## src/rtl/pwm_capture.sv

```systemverilog
// pwm_capture: measures an incoming PWM waveform in ck cycles.
// pwm_in is synchronised, edges are detected on the synchronised level, and
// one period/high-time pair is reported per completed rising-to-rising cycle.
// Handshake: valid is a 1-cycle pulse with no back-pressure; period/high_time
// are updated on the same cycle valid is high and hold until the next update.
// A cycle that cannot complete within 2^CNT_W-1 counts is abandoned with a
// 1-cycle timeout pulse instead; level tells stuck-high from stuck-low.
module pwm_capture #(
    parameter int CNT_W       = 16,
    parameter int SYNC_STAGES = 2
) (
    input  logic             ck,
    input  logic             rst_n,
    input  logic             en,
    input  logic             pwm_in,
    output logic [CNT_W-1:0] period,
    output logic [CNT_W-1:0] high_time,
    output logic             valid,
    output logic             timeout,
    output logic             level,
    output logic [1:0]       dbg_state_o
);

    typedef enum logic [1:0] {
        IDLE = 2'd0,
        HIGH = 2'd1,
        LOW  = 2'd2
    } state_e;

    localparam logic [CNT_W-1:0] MAX = '1;
    localparam logic [CNT_W-1:0] ONE = CNT_W'(1);

    logic [SYNC_STAGES-1:0] sync_q;
    logic                   prev_q;
    logic                   s;
    logic                   rise;
    logic                   fall;

    state_e           state_q, state_d;
    logic [CNT_W-1:0] cnt_q, cnt_d;
    logic [CNT_W-1:0] hcnt_q, hcnt_d;
    logic [CNT_W-1:0] period_q, period_d;
    logic [CNT_W-1:0] high_q, high_d;
    logic             valid_q, valid_d;
    logic             timeout_q, timeout_d;

    assign s    = sync_q[SYNC_STAGES-1];
    assign rise = s & ~prev_q;
    assign fall = ~s & prev_q;

    // Synchroniser chain and edge-history flop; runs regardless of en.
    always_ff @(posedge ck or negedge rst_n) begin
        if (!rst_n) begin
            sync_q <= '0;
            prev_q <= 1'b0;
        end else begin
            sync_q <= {sync_q[SYNC_STAGES-2:0], pwm_in};
            prev_q <= s;
        end
    end

    // State, counters and registered outputs.
    always_ff @(posedge ck or negedge rst_n) begin
        if (!rst_n) begin
            state_q   <= IDLE;
            cnt_q     <= '0;
            hcnt_q    <= '0;
            period_q  <= '0;
            high_q    <= '0;
            valid_q   <= 1'b0;
            timeout_q <= 1'b0;
        end else begin
            state_q   <= state_d;
            cnt_q     <= cnt_d;
            hcnt_q    <= hcnt_d;
            period_q  <= period_d;
            high_q    <= high_d;
            valid_q   <= valid_d;
            timeout_q <= timeout_d;
        end
    end

    // Next-state logic; a count at MAX abandons the cycle unless LOW sees the closing rise.
    always_comb begin
        state_d = state_q;
        if (!en) begin
            state_d = IDLE;
        end else begin
            case (state_q)
                IDLE: if (rise) state_d = HIGH;
                HIGH: begin
                    if (cnt_q == MAX) state_d = IDLE;
                    else if (fall)    state_d = LOW;
                end
                LOW: begin
                    if (rise)              state_d = HIGH;
                    else if (cnt_q == MAX) state_d = IDLE;
                end
                default: state_d = IDLE;
            endcase
        end
    end

    // Counter updates, result capture and the valid/timeout pulses.
    always_comb begin
        cnt_d     = cnt_q;
        hcnt_d    = hcnt_q;
        period_d  = period_q;
        high_d    = high_q;
        valid_d   = 1'b0;
        timeout_d = 1'b0;
        if (!en) begin
            cnt_d  = '0;
            hcnt_d = '0;
        end else begin
            case (state_q)
                IDLE: begin
                    cnt_d  = rise ? ONE : '0;
                    hcnt_d = rise ? ONE : '0;
                end
                HIGH: begin
                    // A fall at MAX would need cnt to wrap, so it times out too.
                    if (cnt_q == MAX) begin
                        timeout_d = 1'b1;
                        cnt_d     = '0;
                        hcnt_d    = '0;
                    end else if (fall) begin
                        cnt_d = cnt_q + ONE;
                    end else begin
                        cnt_d  = cnt_q + ONE;
                        hcnt_d = hcnt_q + ONE;
                    end
                end
                LOW: begin
                    if (rise) begin
                        period_d = cnt_q;
                        high_d   = hcnt_q;
                        valid_d  = 1'b1;
                        cnt_d    = ONE;
                        hcnt_d   = ONE;
                    end else if (cnt_q == MAX) begin
                        timeout_d = 1'b1;
                        cnt_d     = '0;
                        hcnt_d    = '0;
                    end else begin
                        cnt_d = cnt_q + ONE;
                    end
                end
                default: begin
                    cnt_d  = '0;
                    hcnt_d = '0;
                end
            endcase
        end
    end

    assign period      = period_q;
    assign high_time   = high_q;
    assign valid       = valid_q;
    assign timeout     = timeout_q;
    assign level       = s;
    assign dbg_state_o = state_q;

endmodule

```

## config.mk

```make
export PLATFORM = ihp-sg13g2
export DESIGN_NAME = pwm_capture
export DESIGN_NICKNAME = d
export VERILOG_FILES = /design/src/rtl/pwm_capture.sv
export SDC_FILE = /design/constraint.sdc
export NUM_CORES = 1
export LEC_CHECK = 0
export BUFFER_PORTS_ARGS = -buffer_cell sg13g2_buf_2
export CORE_MARGIN = 35
export CORE_UTILIZATION = 30
export CTS_BUF_LIST = sg13g2_buf_8 sg13g2_buf_16
export DETAILED_ROUTE_END_ITERATION = 16
export HOLD_SLACK_MARGIN = 0.12
export PLACE_DENSITY = 0.5
export SLEW_MARGIN = 5
export SYNTH_ARGS = -nofsm -noshare
export SYNTH_HDL_FRONTEND = slang
export SYNTH_SLANG_ARGS = --single-unit
```

## constraint.sdc

```tcl
create_clock -name ck -period 2.5 [get_ports ck]
set_input_delay 0.125 -clock ck [delete_from_list [all_inputs] [get_ports ck]]
set_output_delay 0.125 -clock ck [all_outputs]
set_load 0.01 [all_outputs]
```

==> impl_metrics.ini <==
[clock_tree]
cts.htree.levels = 4
clock_path_buffers = 2
cts_root_buffer = buf_8
clk_latency_ps = 300
cts.sinks = 71
cts_setup_buffers = 0
cts_buffers = 17
path_clk_slew_ps = 30
cts_tree = built

[timing]
period_needed_ps = 1750
drv_fanout = 1
setup_viol = 0
skew_ps = 16.8
hold_viol_final = 0
rsz0062_at_grt = no
hold_ws_ps = 193
finalCritPeriodShare = 0.700
setup_tns_ps = 0
clock.fmax_ghz = 0.572
relSlewSlack = 0.819
tightest_slew_ps = 453
slew_violations = 0

[detailed_routing]
wire_per_inst_um = 29.2
avgViaCountPerCell = 6.16
drtIter0Drc = 92
first_pass_iters = 4
routed_wirelength_mm = 10.9
vias = 2305
postRouteAntennaNets = 0
drc = 0

[floorplan]
core_um2 = 18200
dieArea_um2 = 43200
nWellTaps = 0
dieWidth_um = 208
rows = 35
start_util = 0.313
ios = 41
dieHeight_um = 208

[global_route]
track_usage = 0.0355
grt_pass1_wl_mm = 16.9
antenna_found_initial = 0
overflow = 0
grt_pass1_vias = 2409
grt_max_degree = 17

[yosys]
synth_warnings = 1
synth_seq_cells = 71
netlist-cell-type-count = 27
synth_top_area_share = 0.610
ys_seq_area_frac = 0.610
syn_area_um2 = 5700
synthCells = 292
synth_top_flop_cell = dfrbpq_1
yosys-top-cells-area = dfrbpq_1 61%, mux2_1 7.0%, nor2_1 4.1%
syn_area_per_cell_um2 = 19.5
yosys.area.top_type = dfrbpq_1
syn_nets = 296

[power]
power_leakage_nw = 740
p_per_area_nw_per_um2 = 425
vdd_drop_max_uv = 10800
p_total_mw = 2.98

[setup_path]
end_kind = flip-flop
worst_ep_arrival_time_ps = 1930
critPathSlowestCell = nand4_1
worstRegToRegCells = 6
critPathKind = reg -> reg
critPathLaunchType = flip-flop
cpPeakStageDelay_ps = 350
cp_max_fo = 8
cp_data_required_time_ps = 2680
cp_cell_sequence = nand4_1 -> nor4_2 -> and4_1 -> buf_1 -> nor3_1 -> and2_1

[job]
cap_viol_max_count = 0

[placement]
dp_hpwl_mm = 8.24
gp_congestion = 0.486
numPlacedInstances = 345
portBuffers = 40

[hold_path]
min_delay_path_depth = 0
min_path_type = reg -> reg

[cells_and_area]
final_core_util = 0.384
fillers = 1139
multi_input_area_um2 = 2050
drive_above_1_share = 0.155
syn2layout_area_growth_pct = 22.8
seq_area_um2 = 3480
diodes = 0
final_nets = 371
layout.cells.non_filler = 374

[outcome]
outcome = finished with violations
violations = fanout limit
## stage by stage
step | area, um^2 | worst slack [ps]
final | 7000 | 751
after global placement | 6160 | 758
after CTS | 7000 | 698
after detailed placement | 6160 | 713
after global routing | 7000 | 601
after floorplan | 5700 | 1180
## area by class of cell
type | count | share of cell area
inverters | 16 | 0.0124
clock inverters | 9 | 0.00699
flip-flops and latches | 71 | 0.497
repair buffers | 67 | 0.0837
multi-input cells | 194 | 0.293
clock buffers | 17 | 0.107
## Yosys cell counts, types with 2 or more instances
| master | number |
|---|---|
| and2_1 | 6 |
| nor2b_1 | 4 |
| nand2b_1 | 5 |
| buf_2 | 2 |
| nand4_1 | 12 |
| nor2_1 | 32 |
| inv_1 | 16 |
| a21oi_1 | 15 |
| a22oi_1 | 3 |
| xor2_1 | 8 |
| and3_1 | 3 |
| xnor2_1 | 8 |
| dfrbpq_1 | 71 |
| or3_1 | 2 |
| o21ai_1 | 22 |
| nor3_1 | 6 |
| nand3b_1 | 4 |
| and4_1 | 2 |
| nor4_1 | 4 |
| mux2_1 | 22 |
| buf_1 | 9 |
| nand3_1 | 9 |
| a221oi_1 | 2 |
| nand2_1 | 22 |
## per-layer routing
metal   vias up  global-route usage  part of all wire  wire, um
Metal3       22              0.0546              0.43      4720
Metal5        -                   0                 0         0
Metal1     1230                   -                 -         -
Metal4        0                   0            0.0081        88
Metal2     1053              0.0912              0.56      6110
## flip-flops by register name (all words and copies together) (netlist names)
| name | flops |
|---|---|
| timeout | 1 |
| valid | 1 |
| period | 16 |
| sync_q | 2 |
| dbg_state_o | 2 |
| high_time | 16 |
| cnt_q | 16 |
| prev_q | 1 |
| hcnt_q | 16 |
## where the power goes
part	internal [mW]	switching, mW
Sequential	1.55	0.00714
Combinational	0.0194	0.0388
Clock	0.966	0.397
Total	2.54	0.442
## placed cells by master, fill, tap and decap left out, drive strengths merged
cell type,instances
nor4,5
nand2,22
a21oi,15
a22oi,3
nand4,12
or2,1
nand3,9
nor3,6
and2,6
nand3b,4
nor2,32
a21o,1
dlygate4sd3,3
nand2b,5
and3,3
xnor2,8
nor2b,4
inv,25
dfrbpq,71
mux2,22
o21ai,22
xor2,8
a221oi,2
or3,2
buf,81
and4,2
## path summary, 6_finish.rpt
kind                                start       endpoint  slack (ps)
min in group asynchronous           rst_n  high_time[14]         400
worst max-delay path             cnt_q[0]     hcnt_q[11]         750
max in group asynchronous           rst_n      period[9]        1290
worst min register to register  sync_q[0]      sync_q[1]         190
worst max register to register   cnt_q[0]     hcnt_q[11]         750
worst min-delay path            sync_q[0]      sync_q[1]         190
## worst max-delay path, delay by kind of cell, from the launching register on
kind	cells	cell delay, ps
buffers and inverters	1	210
and+or+nand+nor	5	1190
DFF	1	240
## cell families after synthesis
group | Yosys count | synth area share
flops | 71 | 0.610
buf+inv | 27 | 0.0299
simple gates | 113 | 0.178
xor+xnor | 16 | 0.0407
compound gates | 43 | 0.0719
mux | 22 | 0.0700
## timing repair
action,CTS,global route
gates resized for setup,0,0
hold endpoints to repair,5,0
hold buffers,3,0
No activity file was read; power rests on OpenSTA's default activity.
